[src/rtl/rank_pkg.sv]
// +--------------------------------------------------------------------+
// | rank_pkg: shared state encoding and rank-width helper.              |
// | Revision: 1.0                                                       |
// +--------------------------------------------------------------------+
`default_nettype none

package rank_pkg;

    typedef enum logic [1:0] {
        IDLE   = 2'd0,
        STREAM = 2'd1,
        DONE   = 2'd2
    } state_t;

    function automatic int rank_w(input int n);
        return (n > 1) ? $clog2(n) : 1;
    endfunction

endpackage

`default_nettype wire

[src/rtl/rank_order_check.sv]
// +--------------------------------------------------------------------+
// | rank_order_check: flags a beat scoring higher than the one before.  |
// | Revision: 1.0                                                       |
// +--------------------------------------------------------------------+
`default_nettype none

module rank_order_check #(
    parameter int DATA_WIDTH = 4
) (
    input  logic                  clk,
    input  logic                  reset,
    input  logic                  clear,
    input  logic                  fire,
    input  logic                  first,
    input  logic [DATA_WIDTH-1:0] data,
    output logic                  order_err
);

    logic [DATA_WIDTH-1:0] r_prev;
    logic                  r_err;

    always_ff @(posedge clk) begin
        if (!reset) begin
            r_prev <= '0;
            r_err  <= 1'b0;
        end else begin
            if (clear) begin
                r_err <= 1'b0;
            end else if (fire && !first && (data > r_prev)) begin
                r_err <= 1'b1;
            end
            if (fire) begin
                r_prev <= data;
            end
        end
    end

    assign order_err = r_err;

endmodule

`default_nettype wire

[src/rtl/top10_stream.sv]
// +--------------------------------------------------------------------+
// | top10_stream: streams a captured top-N result set one rank per beat.|
// | Optional order checker under RANK_CHECK_EN.  Revision: 1.0          |
// +--------------------------------------------------------------------+
`default_nettype none

module top10_stream
    import rank_pkg::*;
#(
    parameter  int DATA_WIDTH = 4,
    parameter  int TOP_N      = 10,
    parameter  int ID_WIDTH   = 6,
    localparam int RANK_W     = rank_w(TOP_N)
) (
    input  logic                           clk,
    input  logic                           reset,
    input  logic                           load,
    input  logic [DATA_WIDTH*TOP_N-1:0]    array_in,
    input  logic [ID_WIDTH*TOP_N-1:0]      id_in,
    output logic                           busy,
    output logic                           out_valid,
    input  logic                           out_ready,
    output logic [DATA_WIDTH-1:0]          out_data,
    output logic [ID_WIDTH-1:0]            out_id,
    output logic [RANK_W-1:0]              out_rank,
    output logic                           out_last,
`ifdef RANK_CHECK_EN
    output logic                           done,
    output logic                           order_err
`else
    output logic                           done
`endif
);

    localparam logic [RANK_W-1:0] C_LAST_IDX = RANK_W'(TOP_N - 1);

    state_t                        r_state;
    state_t                        w_next;
    logic [DATA_WIDTH*TOP_N-1:0]   r_vals;
    logic [ID_WIDTH*TOP_N-1:0]     r_ids;
    logic [RANK_W-1:0]             r_idx;
    logic                          w_fire;
    logic                          w_at_last;
    logic                          w_accept;

    assign w_fire    = out_valid & out_ready;
    assign w_at_last = (r_idx == C_LAST_IDX);
    assign w_accept  = (r_state == IDLE) & load;

    always_ff @(posedge clk) begin
        if (!reset) begin
            r_state <= IDLE;
        end else begin
            r_state <= w_next;
        end
    end

    always_comb begin
        w_next    = r_state;
        out_valid = 1'b0;
        busy      = 1'b0;
        done      = 1'b0;
        case (r_state)
            IDLE: begin
                if (load) begin
                    w_next = STREAM;
                end
            end
            STREAM: begin
                out_valid = 1'b1;
                busy      = 1'b1;
                if (w_fire && w_at_last) begin
                    w_next = DONE;
                end
            end
            DONE: begin
                done   = 1'b1;
                w_next = IDLE;
            end
            default: w_next = IDLE;
        endcase
    end

    // Shadow copy is only rewritten on an accepted load, so the sorter may move on.
    always_ff @(posedge clk) begin
        if (!reset) begin
            r_vals <= '0;
            r_ids  <= '0;
            r_idx  <= '0;
        end else if (w_accept) begin
            r_vals <= array_in;
            r_ids  <= id_in;
            r_idx  <= '0;
        end else if (w_fire && !w_at_last) begin
            r_idx  <= r_idx + RANK_W'(1);
        end
    end

    assign out_data = out_valid ? r_vals[int'(r_idx)*DATA_WIDTH +: DATA_WIDTH] : '0;
    assign out_id   = out_valid ? r_ids[int'(r_idx)*ID_WIDTH +: ID_WIDTH]      : '0;
    assign out_rank = out_valid ? r_idx : '0;
    assign out_last = out_valid & w_at_last;

`ifdef RANK_CHECK_EN
    rank_order_check #(
        .DATA_WIDTH (DATA_WIDTH)
    ) u_order_check (
        .clk       (clk),
        .reset     (reset),
        .clear     (w_accept),
        .fire      (w_fire),
        .first     (r_idx == '0),
        .data      (out_data),
        .order_err (order_err)
    );
`endif

endmodule

`default_nettype wire
[config.mk]
export PLATFORM = ihp-sg13g2
export DESIGN_NAME = top10_stream
export DESIGN_NICKNAME = d
export VERILOG_FILES = /design/src/rtl/rank_pkg.sv /design/src/rtl/rank_order_check.sv /design/src/rtl/top10_stream.sv
export SDC_FILE = /design/constraint.sdc
export NUM_CORES = 1
export LEC_CHECK = 0
export ABC_CLOCK_PERIOD_IN_PS = 1290
export BUFFER_PORTS_ARGS = -buffer_cell sg13g2_buf_2
export CORE_ASPECT_RATIO = 1.4
export CORE_MARGIN = 35
export CORE_UTILIZATION = 48
export CTS_BUF_LIST = sg13g2_buf_16
export DETAILED_ROUTE_END_ITERATION = 16
export PLACE_DENSITY = 0.72
export SLEW_MARGIN = 10
export SYNTH_ARGS = -nofsm -noshare
export SYNTH_HDL_FRONTEND = slang
export SYNTH_SLANG_ARGS = --single-unit
[constraint.sdc]
create_clock -name clk -period 1.29 [get_ports clk]
set_input_delay 0.1935 -clock clk [delete_from_list [all_inputs] [get_ports clk]]
set_output_delay 0.1935 -clock clk [all_outputs]
set_load 0.03 [all_outputs]
**After elaboration in Yosys (flattened, before gate mapping)**

Cells that the tools add are included.

- Bits in registers: 106
- Input bits: 104

- $add $sub $neg: 1
- $mul: 1
- Equality and inequality tests: 5
- Shifts and indexed selects: 2
- Muxes and demuxes: 8
- Bitwise logic cells: 4
- Reductions and logical operators: 6

Operators by type and width:

| kind | count |
|---|---|
| indexed part select 60 x 8 -> 6 bit | 1 |
| indexed part select 40 x 7 -> 4 bit | 1 |
| two-way mux 4 bit | 2 |
| multiplier 4 x 2 -> 6 bit, second input constant | 1 |
| two-way mux 6 bit | 1 |
| adder 4 x 1 -> 4 bit, second input constant | 1 |
| equality test 4 bit, second input constant | 1 |
| two-way mux 2 bit | 2 |
| inequality test 2 bit, second input constant | 2 |
| one-hot mux 2 bit (2 select lines) | 1 |
| AND 1 bit | 3 |
| equality test 2 x 1 -> 1 bit, second input constant | 1 |
| equality test 2 bit, second input constant | 1 |
| logical AND 1 bit | 2 |
| logical NOT 2 bit | 1 |
| two-way mux 1 bit | 2 |
| AND reduction 2 bit | 1 |
| OR reduction 2 bit | 1 |
| logical NOT 1 bit | 1 |
| inverter 1 bit | 1 |

**Logic depth before layout (Yosys ltp)**

Gate-level depths: netlist of the first run.

- Word-level depth: 6
- Gate-level depth with buffers: 7
- Gate-level depth less buffers: 5

**Worst setup path before layout of the first run**

OpenSTA, ideal clock, no wires.

- Path type: reg2out
- From: register r_idx[0]
- To: output out_data[0]
- Data arrival time: 1,018 ps
- Data required time: 1,097 ps
- Path slack: 78 ps
- Stages on the path, launching flop included: 7
- Buffers on the path: 3
- Path through: dfrbpq_1 > buf_16 > buf_8 > buf_4 > mux2_1 > nand2_1 > a221oi_1

- Longest elaborated chain between the ends: 2

Ends and longest elaborated chain:

| what | RTL line | source |
|---|---|---|
| from (decl) | top10_stream.sv:41 | `logic [RANK_W-1:0] r_idx;` |
| from (signal assigned) | top10_stream.sv:95 | `r_idx <= r_idx + RANK_W'(1);` |
| indexed part select 40 x 7 -> 4 bit | top10_stream.sv:99 | `assign out_data = out_valid ? r_vals[int'(r_idx)*DATA_WIDTH +: DATA_WIDTH] : '0;` |
| two-way mux 4 bit | top10_stream.sv:99 |  |
| to (decl) | top10_stream.sv:23 | `output logic [DATA_WIDTH-1:0] out_data,` |

Every way passes these cells.

**Final worst setup path of the first run**

- From: register r_idx[0]
- To: output out_id[4]

- Longest elaborated chain between the ends: 3

Ends and longest elaborated chain:

| what | RTL line | source |
|---|---|---|
| multiplier 4 x 2 -> 6 bit | top10_stream.sv:100 | `assign out_id = out_valid ? r_ids[int'(r_idx)*ID_WIDTH +: ID_WIDTH] : '0;` |
| indexed part select 60 x 8 -> 6 bit | top10_stream.sv:100 |  |
| two-way mux 6 bit | top10_stream.sv:100 |  |
| to (decl) | top10_stream.sv:24 | `output logic [ID_WIDTH-1:0] out_id,` |

Every way passes these cells.

==> results of run 1 <==
-- power groups by stage --
| stage | combinational (uW) | clock [uW] | sequential [uW] |
|---|---|---|---|
| 2_1_floorplan | 389 | 0 | 4750 |
| 3_3_place_gp | 595 | 0 | 4780 |
| 3_5_place_dp | 612 | 0 | 4780 |
| 4_1_cts | 633 | 2900 | 4750 |
| 5_1_grt | 713 | 3020 | 4750 |
| 6_report | 644 | 2870 | 4750 |
-- sequential cells by signal, indices dropped and copies added (netlist names) --
register	flops
r_ids	60
r_idx	4
r_vals	40
r_state	2
-- critical path: stages (launching register included) --
cell      delay [ns]
dfrbpq_2        0.21
buf_8           0.10
buf_16          0.08
mux2_1          0.13
or2_1           0.07
nand4_1         0.19
a21oi_1         0.11
buf_2           0.14
-- layout make-up --
type / instances / area share
Clock buffer: 17 / 0.05979
Sequential cell: 106 / 0.4029
Tie cell: 106 / 0.05965
Timing Repair Buffer: 202 / 0.1542
Multi-Input combinational cell: 436 / 0.3188
Inverter: 4 / 0.002110
Clock inverter: 6 / 0.002532
-- worst max-delay path by stage --
stage / from / end / slack [ns] / cells past startpoint
after CTS: r_idx[0] / out_id[2] / -0.19 / 6
final: r_idx[0] / out_id[4] / -0.15 / 7
after global placement: r_idx[0] / out_id[1] / 0.05 / 7
after floorplan: r_idx[0] / out_data[0] / 0.08 / 6
after detailed placement: r_idx[0] / out_id[4] / 0.02 / 7
after global routing: r_idx[0] / out_id[4] / -0.23 / 7
-- cells in the final DEF (no fill, tap or decap) --
cell type | netlist | final
dfrbpq_1 | 106 | 104
buf_1 | 16 | 52
or2_1 | 18 | 18
inv_4 | 1 | 1
inv_1 | 3 | 9
nand2_1 | 223 | 222
and2_1 | 6 | 6
a21oi_2 | 1 | 2
nand2_2 | 0 | 1
nor2b_1 | 2 | 1
buf_8 | 4 | 10
a221oi_1 | 1 | 1
or3_1 | 2 | 2
nand2b_1 | 9 | 9
xor2_1 | 1 | 1
nand2b_2 | 1 | 1
nand4_1 | 10 | 10
and4_1 | 1 | 1
buf_4 | 3 | 6
buf_2 | 24 | 132
o21ai_1 | 2 | 2
a21oi_1 | 112 | 111
nor2b_2 | 0 | 1
mux2_1 | 19 | 19
nor3_2 | 1 | 1
a21o_1 | 1 | 1
mux4_1 | 11 | 11
nor3_1 | 1 | 1
dfrbpq_2 | 0 | 2
nand3_1 | 10 | 10
tiehi | 1 | 106
buf_16 | 2 | 19
nor2_1 | 4 | 4
-- cells by family after synthesis --
logic type / after synthesis
other: 1
XOR/XNOR: 1
multiplexers: 30
AO/OA/AOI/OAI: 117
AND/OR/NAND/NOR: 288
buffers and inverters: 53
flip-flops: 106
-- layer usage --
| metal | track usage | share of wire |
|---|---|---|
| Metal5 | 0 | 0 |
| Metal4 | 0.002440 | 0.036 |
| Metal3 | 0.1034 | 0.41 |
| Metal2 | 0.1812 | 0.55 |
-- cells in the mapped netlist (all sizes together) --
cell type    n  area [um2]
or3          2       25.40
nor2b        2       18.14
inv          4       27.22
nor2         4       29.03
nor3         2       25.40
and4         1       14.52
a21o         1       12.70
mux4        11       419.1
or2         18       163.3
a221oi       1       14.52
tiehi        1       7.258
buf         49       562.5
nand2b      10       96.16
xor2         1       14.52
nand2      223        1618
o21ai        2       18.14
nand4       10       108.9
mux2        19       344.7
and2         6       54.43
nand3       10       90.72
dfrbpq     106        5193
a21oi      113        1031
-- repair_timing --
action / CTS / global route
setup endpoints to repair: 10 / 11
hold buffers: 0 / 0
pin swaps: 15 / 8
setup buffers: 4 / 2
gates resized for setup: 20 / 9
-- through the flow --
step,hold slack (ns),utilization,worst slack (ns),power [uW],cell area (um2)
after floorplan,0.2771,-,0.07840,5138,10650
after global placement,0.2871,0.5896,0.05072,5373,11860
after detailed placement,0.2916,0.5896,0.02273,5393,11860
after CTS,0.1251,0.6377,-0.1873,8284,12830
after global routing,0.08298,0.6411,-0.2349,8488,12900
final,0.1388,0.6411,-0.1504,8257,12900
==> flow_summary_export.csv, run 1 <==
group,metric,value,unit
cells_and_area,layout.cells.non_filler,877,
detailed_routing,route.metal3.wl,10040,um
power_and_ir_drop,p_switching,1369,uW
detailed_routing,vias_per_cell,5.515,
worst_setup_path,regToRegSetupSlack,0.12,ns
floorplan,core,20120,um2
cells_and_area,num_antenna_cells,0,
clocking,numCtsBuffers,17,
global_routing,first_global_vias,5007,
floorplan,die_area,45880,um2
clocking,ctsHtreeMaxLevel,4,
timing,post-route-period-util,1.117,
power_and_ir_drop,clockPowerShare,0.347,
worst_setup_path,r2r-start,"r_state[0]",
cells_and_area,fillCellCount,1061,
timing,fmax,0.6943,GHz
timing,fin_setup_tns,-1.222,ns
synthesis,synth_compound_gate_area_share,0.1088,
clocking,cts_tree,"done",
worst_setup_path,r2r-end,"r_ids[32]",
worst_setup_path,crit_arrival,1.25,ns
cells_and_area,syn_to_final_growth,30.42,%
synthesis,synth_cells,596,
synthesis,ys_seq_area_frac,0.5251,
synthesis,avgSynthCellArea,16.59,um2
detailed_routing,ant_nets,0,
timing,setup_ws,-0.1504,ns
power_and_ir_drop,power_frac_seq,0.575,
floorplan,start_util,0.4915,
synthesis,synthXorXnorAreaFrac,0.001468,
cells_and_area,nets,977,
power_and_ir_drop,p_comb_frac,0.078,
placement,port_buffers,121,
detailed_routing,wl,24190,um
hold_path,min_path_cells,3,
synthesis,syn_area,9888,um2
timing,rsz0062_at_grt,"true",
floorplan,num_io_pins,122,
synthesis,synth_cell_types,30,
floorplan,fp-row-count,44,
detailed_routing,drt-pass1-iter-count,5,
cells_and_area,ff_latch_area,5196,um2
detailed_routing,drt_iter0_markers,280,
placement,hpwlAfterDp,20080,um
worst_setup_path,end_kind,"primary output",
worst_setup_path,worstSetupStartpointType,"flip-flop",
power_and_ir_drop,cellPowerDensity,640.2,nW/um2
floorplan,dieHeight,239.8,um
power_and_ir_drop,irDropWorstVdd,0.01063,V
clocking,cts.clk_slew.worst_paths,0.03,ns
detailed_routing,drt-metal2-wl,13280,um
worst_setup_path,crit_type,"flip-flop to primary output",
timing,drv_slew,0,
synthesis,synthMuxAreaShare,0.07725,
outcome,status,"finished, violations left",
placement,dpl.cell_count,848,
timing,finalSetupViolCount,10,
power_and_ir_drop,swShare,0.1658,
hold_path,min_path_type,"input port to flip-flop",
timing,slew_headroom,0.9092,
timing,period_needed,1.440,ns
hold_path,hold_start,"id_in[53]",
floorplan,die-width,191.3,um
global_routing,antenna_found_initial,0,
worst_setup_path,reg2regPathDepth,6,
worst_setup_path,path_max_fanout,6,
synthesis,yosysWarnings,1,
cells_and_area,multiInputGateArea,4111,um2
clocking,clockBufferDepth,2,
job,cap_violations,0,
hold_path,hold_end,"r_ids[53]",
power_and_ir_drop,p_int,6887,uW
cells_and_area,drive_gt1_frac,0.2007,
floorplan,nWellTaps,0,
timing,hold_violations,0,
outcome,violations,"max-fanout violations, negative setup slack",
global_routing,overflow,0,
synthesis,yosys.area_share.simple,0.2270,
placement,gp_congestion,0.5574,
synthesis,synth_comb_area_leader,"simple AND/OR/NAND/NOR gates",
timing,tightestPinTransition,0.2278,ns
detailed_routing,wl_metal4,874,um
clocking,cts_root_buf,"buf_16",
timing,fanout_violations,1,
clocking,cts_sinks,106,
detailed_routing,avgRoutedWirePerCell,27.59,um
worst_setup_path,cp.required,1.10,ns
global_routing,groute.usage.overall,0.06983,
timing,clock_skew,0.01456,ns
power_and_ir_drop,leakagePower,0.5220,uW
detailed_routing,vias,4837,
clocking,clk_latency,0.23,ns
global_routing,grt_max_degree,17,
global_routing,grt_pass1_wl,35620,um
detailed_routing,drc,0,
synthesis,ys_ff_latch,106,
Power figures use the tool's default switching activity.
==> run 2, diff against run 1 <==
--- a/config.mk
+++ b/config.mk
@@ -13,6 +13,7 @@
 export CTS_BUF_LIST = sg13g2_buf_16
 export DETAILED_ROUTE_END_ITERATION = 16
 export PLACE_DENSITY = 0.72
+export SKIP_LAST_GASP = 1
 export SLEW_MARGIN = 10
 export SYNTH_ARGS = -nofsm -noshare
 export SYNTH_HDL_FRONTEND = slang
==> flow_summary_export.csv, run 2 (synthesis results as in run 1) <==
group,metric,value,unit
cells_and_area,final_cell_area,12880,um2
floorplan,core,20120,um2
clocking,clockBufferDepth,2,
timing,slew_headroom,0.8997,
cells_and_area,multiInputGateArea,4102,um2
clocking,cts_root_buf,"buf_16",
floorplan,dieHeight,239.8,um
job,cap_violations,0,
timing,rsz0062_at_grt,"true",
clocking,clk_latency,0.23,ns
cells_and_area,num_antenna_cells,0,
clocking,cts_sinks,106,
worst_setup_path,regToRegSetupSlack,0.10,ns
power_and_ir_drop,leakagePower,0.5219,uW
cells_and_area,syn_to_final_growth,30.27,%
global_routing,overflow,0,
worst_setup_path,endpoint,"out_id[0]",
outcome,status,"finished, violations left",
clocking,ctsHtreeMaxLevel,4,
cells_and_area,drive_gt1_frac,0.1984,
detailed_routing,route.metal3.wl,10050,um
floorplan,die_area,45880,um2
detailed_routing,ant_nets,0,
detailed_routing,wl_metal4,504,um
worst_setup_path,cp-startpoint,"r_idx[0]",
detailed_routing,drt-pass1-iter-count,4,
global_routing,antenna_found_initial,0,
power_and_ir_drop,cellPowerDensity,641.0,nW/um2
timing,clock_skew,0.01410,ns
detailed_routing,avgRoutedWirePerCell,27.62,um
floorplan,nWellTaps,0,
placement,hpwlAfterDp,20080,um
worst_setup_path,slowest_stage,"dfrbpq_2",
worst_setup_path,path_max_fanout,5,
cells_and_area,nets,977,
detailed_routing,drt_iter0_markers,276,
worst_setup_path,reg2regPathDepth,6,
timing,setup_ws,-0.1887,ns
cells_and_area,ff_latch_area,5196,um2
timing,fmax,0.6763,GHz
global_routing,grt_max_degree,17,
power_and_ir_drop,irDropWorstVdd,0.01110,V
detailed_routing,drc,0,
floorplan,die-width,191.3,um
floorplan,fp-row-count,44,
clocking,cts_tree,"done",
timing,finalSetupViolCount,10,
detailed_routing,vias_per_cell,5.531,
worst_setup_path,r2r-start,"r_state[0]",
clocking,hold_buffers,0,
cells_and_area,mostFrequentLayoutCell,"nand2_1",
global_routing,grt_pass1_wl,35530,um
floorplan,num_io_pins,122,
timing,period_needed,1.479,ns
clocking,cts.clk_slew.worst_paths,0.03,ns
outcome,violations,"max-fanout violations, negative setup slack",
cells_and_area,fillCellCount,1065,
worst_setup_path,max_stage_delay,0.21,ns
floorplan,start_util,0.4915,
timing,whs,0.1386,ns
placement,dpl_cell_area,11860,um2
timing,hold_violations,0,
worst_setup_path,cp.required,1.10,ns
global_routing,groute.usage.overall,0.06971,
placement,gp_congestion,0.5574,
timing,tightestPinTransition,0.2516,ns
cells_and_area,mostFrequentLayoutCells,"nand2_1 (222), buf_2 (129), a21oi_1 (112)",
detailed_routing,drt-metal2-wl,13670,um
placement,port_buffers,121,
hold_path,min_path_type,"input port to flip-flop",
cells_and_area,top_register,"r_ids",
timing,drv_slew,0,
global_routing,first_global_vias,5002,
clocking,numCtsBuffers,17,
detailed_routing,wl,24230,um
worst_setup_path,crit_type,"flip-flop to primary output",
cells_and_area,largestRegisters,"r_ids: 60 flops, r_vals: 40 flops, r_idx: 4 flops",
worst_setup_path,crit_arrival,1.29,ns
timing,post-route-period-util,1.146,
placement,pre_cts_ws,0.02273,ns
worst_setup_path,end_kind,"primary output",
worst_setup_path,worstSetupStartpointType,"flip-flop",
timing,fanout_violations,1,
worst_setup_path,crit_chain,"buf_8 > mux4_1 > or2_1 > nand4_1 > a21oi_1 > buf_2",
cells_and_area,largest_reg_flops,60,
detailed_routing,vias,4851,
worst_setup_path,r2r-end,"r_vals[34]",
-- run 2: what timing repair did --
item                                    in CTS  in global routing
pin swaps                                   15                 10
resized for setup                           19                  9
setup buffers                                4                  2
hold endpoints to repair                     0                  0
endpoints found under the setup margin      10                 11
-- run 2: layer usage --
layer,vias up,part of all wire,track usage
Metal1,2533,-,-
Metal2,2229,0.56,0.1815
Metal3,89,0.41,0.1027
Metal4,0,0.021,0.002440
Metal5,-,0,0
-- run 2: worst min-delay path by stage --
stage | start | to | slack, ns | cells past startpoint
finish | id_in[53] | r_ids[53] | 0.14 | 3
global route | id_in[53] | r_ids[53] | 0.08 | 3
CTS | array_in[1] | r_vals[1] | 0.13 | 3
detailed placement | r_vals[15] | r_vals[15] | 0.29 | 2
global placement | r_vals[33] | r_vals[33] | 0.29 | 2
floorplan | r_ids[16] | r_ids[16] | 0.28 | 2
-- run 2: cell type report --
cell class | instances | area share
Sequential cell | 106 | 0.4034
Multi-Input combinational cell | 436 | 0.3185
Timing Repair Buffer | 202 | 0.1539
Clock buffer | 17 | 0.05986
Tie cell | 106 | 0.05972
Clock inverter | 6 | 0.002535
Inverter | 4 | 0.002113
-- run 2: stage by stage --
step / setup TNS [ns] / total power [uW] / std cells / utilization
after floorplan: 0 / 5138 / 701 / -
after global placement: 0 / 5373 / 848 / 0.5896
after detailed placement: 0 / 5393 / 848 / 0.5896
after CTS: -1.575 / 8281 / 875 / 0.6366
after global routing: -2.123 / 8486 / 877 / 0.6403
final: -1.417 / 8257 / 877 / 0.6403
-- run 2: critical path, delay by kind of cell (launching register included) --
| kind | cells | cell delay (ns) |
|---|---|---|
| AOI/OAI and AO/OA | 1 | 0.13 |
| buffers and inverters | 2 | 0.25 |
| DFF | 1 | 0.21 |
| muxes | 1 | 0.19 |
| and+or+nand+nor | 2 | 0.28 |
-- run 2: report_power, final --
part | total (uW) | switching, uW | internal, uW
clock | 2870 | 952 | 1910
combinational | 644 | 348 | 296
sequential | 4750 | 70.4 | 4680
total | 8260 | 1370 | 6890
==> run 3, diff against run 2 <==
--- a/config.mk
+++ b/config.mk
@@ -13,6 +13,7 @@
 export CTS_BUF_LIST = sg13g2_buf_16
 export DETAILED_ROUTE_END_ITERATION = 16
 export PLACE_DENSITY = 0.72
+export SETUP_SLACK_MARGIN = 0.5
 export SKIP_LAST_GASP = 1
 export SLEW_MARGIN = 10
 export SYNTH_ARGS = -nofsm -noshare
==> flow_summary_export.csv, run 3 (synthesis results as in run 1) <==
group,metric,value,unit
power_and_ir_drop,p_total,8824,uW
timing,hold_violations,0,
cells_and_area,nets,1013,
floorplan,num_io_pins,122,
placement,hpwlAfterDp,19910,um
global_routing,first_global_vias,5103,
worst_setup_path,crit_arrival,1.29,ns
worst_setup_path,end_kind,"primary output",
cells_and_area,syn_to_final_growth,59.28,%
global_routing,grt_pass1_wl,35860,um
worst_setup_path,r2r-start,"r_idx[0]",
cells_and_area,mostFrequentLayoutCells,"nand2_2 (132), buf_2 (118), tiehi (106)",
worst_setup_path,worstSetupPathDepth,7,
outcome,status,"finished, violations left",
detailed_routing,drt-pass1-iter-count,5,
clocking,cts_tree,"done",
cells_and_area,final_util,0.7829,
job,cap_violations,0,
timing,post-route-period-util,1.150,
floorplan,core,20120,um2
worst_setup_path,regToRegSetupSlack,0.18,ns
placement,port_buffers,121,
worst_setup_path,path_max_fanout,8,
global_routing,antenna_found_initial,0,
timing,setup_ws,-0.1932,ns
global_routing,overflow,0,
timing,finalSetupViolCount,11,
timing,fmax,0.6742,GHz
cells_and_area,largest_reg_flops,60,
global_routing,grt_max_degree,17,
detailed_routing,wl_metal4,2167,um
worst_setup_path,slowest_stage,"dfrbpq_2",
timing,fanout_violations,1,
clocking,cts.clk_slew.worst_paths,0.03,ns
floorplan,start_util,0.4915,
cells_and_area,mostFrequentLayoutCell,"nand2_2",
worst_setup_path,crit_type,"flip-flop to primary output",
worst_setup_path,r2r-end,"r_idx[3]",
power_and_ir_drop,irDropWorstVdd,0.008157,V
detailed_routing,drt_iter0_markers,305,
detailed_routing,vias_per_cell,5.790,
worst_setup_path,endpoint,"out_data[1]",
clocking,clockBufferDepth,2,
detailed_routing,ant_nets,0,
timing,period_needed,1.483,ns
clocking,cts_sinks,106,
worst_setup_path,crit_buf_inv,3,
worst_setup_path,worstSetupStartpointType,"flip-flop",
worst_setup_path,cp.required,1.10,ns
floorplan,die_area,45880,um2
cells_and_area,top_register,"r_ids",
worst_setup_path,max_stage_delay,0.22,ns
detailed_routing,drc,0,
floorplan,nWellTaps,0,
cells_and_area,layout.cells.non_filler,913,
placement,dpl.cell_count,855,
power_and_ir_drop,leakagePower,0.4492,uW
worst_setup_path,critPathTopFamily,"buffers and inverters",
timing,slew_headroom,0.8948,
power_and_ir_drop,cellPowerDensity,560.2,nW/um2
worst_setup_path,path_common_cell,"buf_8",
floorplan,dieHeight,239.8,um
worst_setup_path,reg2regPathDepth,6,
detailed_routing,wl,28800,um
floorplan,die-width,191.3,um
clocking,cts_root_buf,"buf_16",
timing,rsz0062_at_grt,"true",
outcome,violations,"max-fanout violations, negative setup slack",
detailed_routing,route.metal3.wl,11050,um
floorplan,fp-row-count,44,
detailed_routing,avgRoutedWirePerCell,31.54,um
global_routing,groute.usage.overall,0.07017,
timing,drv_slew,0,
cells_and_area,drive_gt1_frac,0.5060,
placement,gp_congestion,0.5564,
cells_and_area,num_antenna_cells,0,
clocking,numCtsBuffers,17,
timing,clock_skew,0.005123,ns
detailed_routing,drt-metal2-wl,15520,um
cells_and_area,largestRegisters,"r_ids: 60 flops, r_vals: 40 flops, r_idx: 4 flops",
worst_setup_path,cp-startpoint,"r_idx[0]",
clocking,ctsHtreeMaxLevel,4,
timing,whs,0.1456,ns
timing,tightestPinTransition,0.2638,ns
detailed_routing,vias,5286,
worst_setup_path,crit_chain,"buf_4 > buf_8 > mux4_1 > or2_1 > nand4_1 > a21oi_2 > buf_8",
clocking,clk_latency,0.22,ns
hold_path,min_path_type,"input port to flip-flop",
-- run 3: cell types whose count changed in the layout (fill, tap and decap cells not counted), sizes merged --
cell,previous run,this run
buf,219,255
-- run 3: metrics by stage --
stage	worst slack [ns]	setup TNS, ns	area [um2]
after detailed placement	-0.002332	-0.002332	11970
after global routing	-0.2994	-2.296	15750
after CTS	-0.1635	-1.427	13290
after global placement	0.05145	0	11970
final	-0.1932	-1.374	15750
after floorplan	0.1174	0	10950
-- run 3: layout make-up --
class,count,area [um2]
multi-input cells,436,5138
tie cells,106,769.3
inverters,4,32.66
clock inverters,6,32.66
repair buffers,238,3807
fillers,701,4367
clock buffers,17,771.1
flip-flops and latches,106,5200
-- run 3: metal layers --
| metal | GRT usage | vias up | share of wire |
|---|---|---|---|
| Metal1 | - | 2612 | - |
| Metal2 | 0.1806 | 2438 | 0.54 |
| Metal3 | 0.1055 | 228 | 0.38 |
| Metal4 | 0.002065 | 8 | 0.075 |
| Metal5 | 0 | - | 0.0021 |
-- run 3: worst min-delay path by stage --
stage                            from         to  slack [ns]  cells after the start
after CTS                   id_in[26]  r_ids[26]        0.12                      3
after global routing        id_in[51]  r_ids[51]        0.13                      3
after global placement      r_ids[17]  r_ids[17]        0.28                      2
after detailed placement    r_ids[17]  r_ids[17]        0.29                      2
after floorplan             r_ids[16]  r_ids[16]        0.28                      2
final                     array_in[2]  r_vals[2]        0.15                      3
-- run 3: report_power, final --
| part | total (uW) | switching, uW | internal (uW) |
|---|---|---|---|
| clock network | 2870 | 959 | 1910 |
| registers | 4770 | 87.4 | 4680 |
| logic | 1190 | 531 | 654 |
| total | 8820 | 1580 | 7250 |
-- run 3: worst reg2reg max path: stages, from the launching register on --
cell      delay [ns]
dfrbpq_2        0.23
buf_4           0.11
buf_8           0.09
buf_8           0.09
nand3_1         0.18
or3_1           0.19
a21oi_2         0.08
-- run 3: timing repair --
| action | CTS | global route |
|---|---|---|
| pin swaps | 12 | 140 |
| setup buffers | 12 | 23 |
| setup endpoints to repair | 124 | 124 |
| hold buffers | 0 | 0 |
| gates resized for setup | 74 | 351 |
| cloned | 0 | 0 |
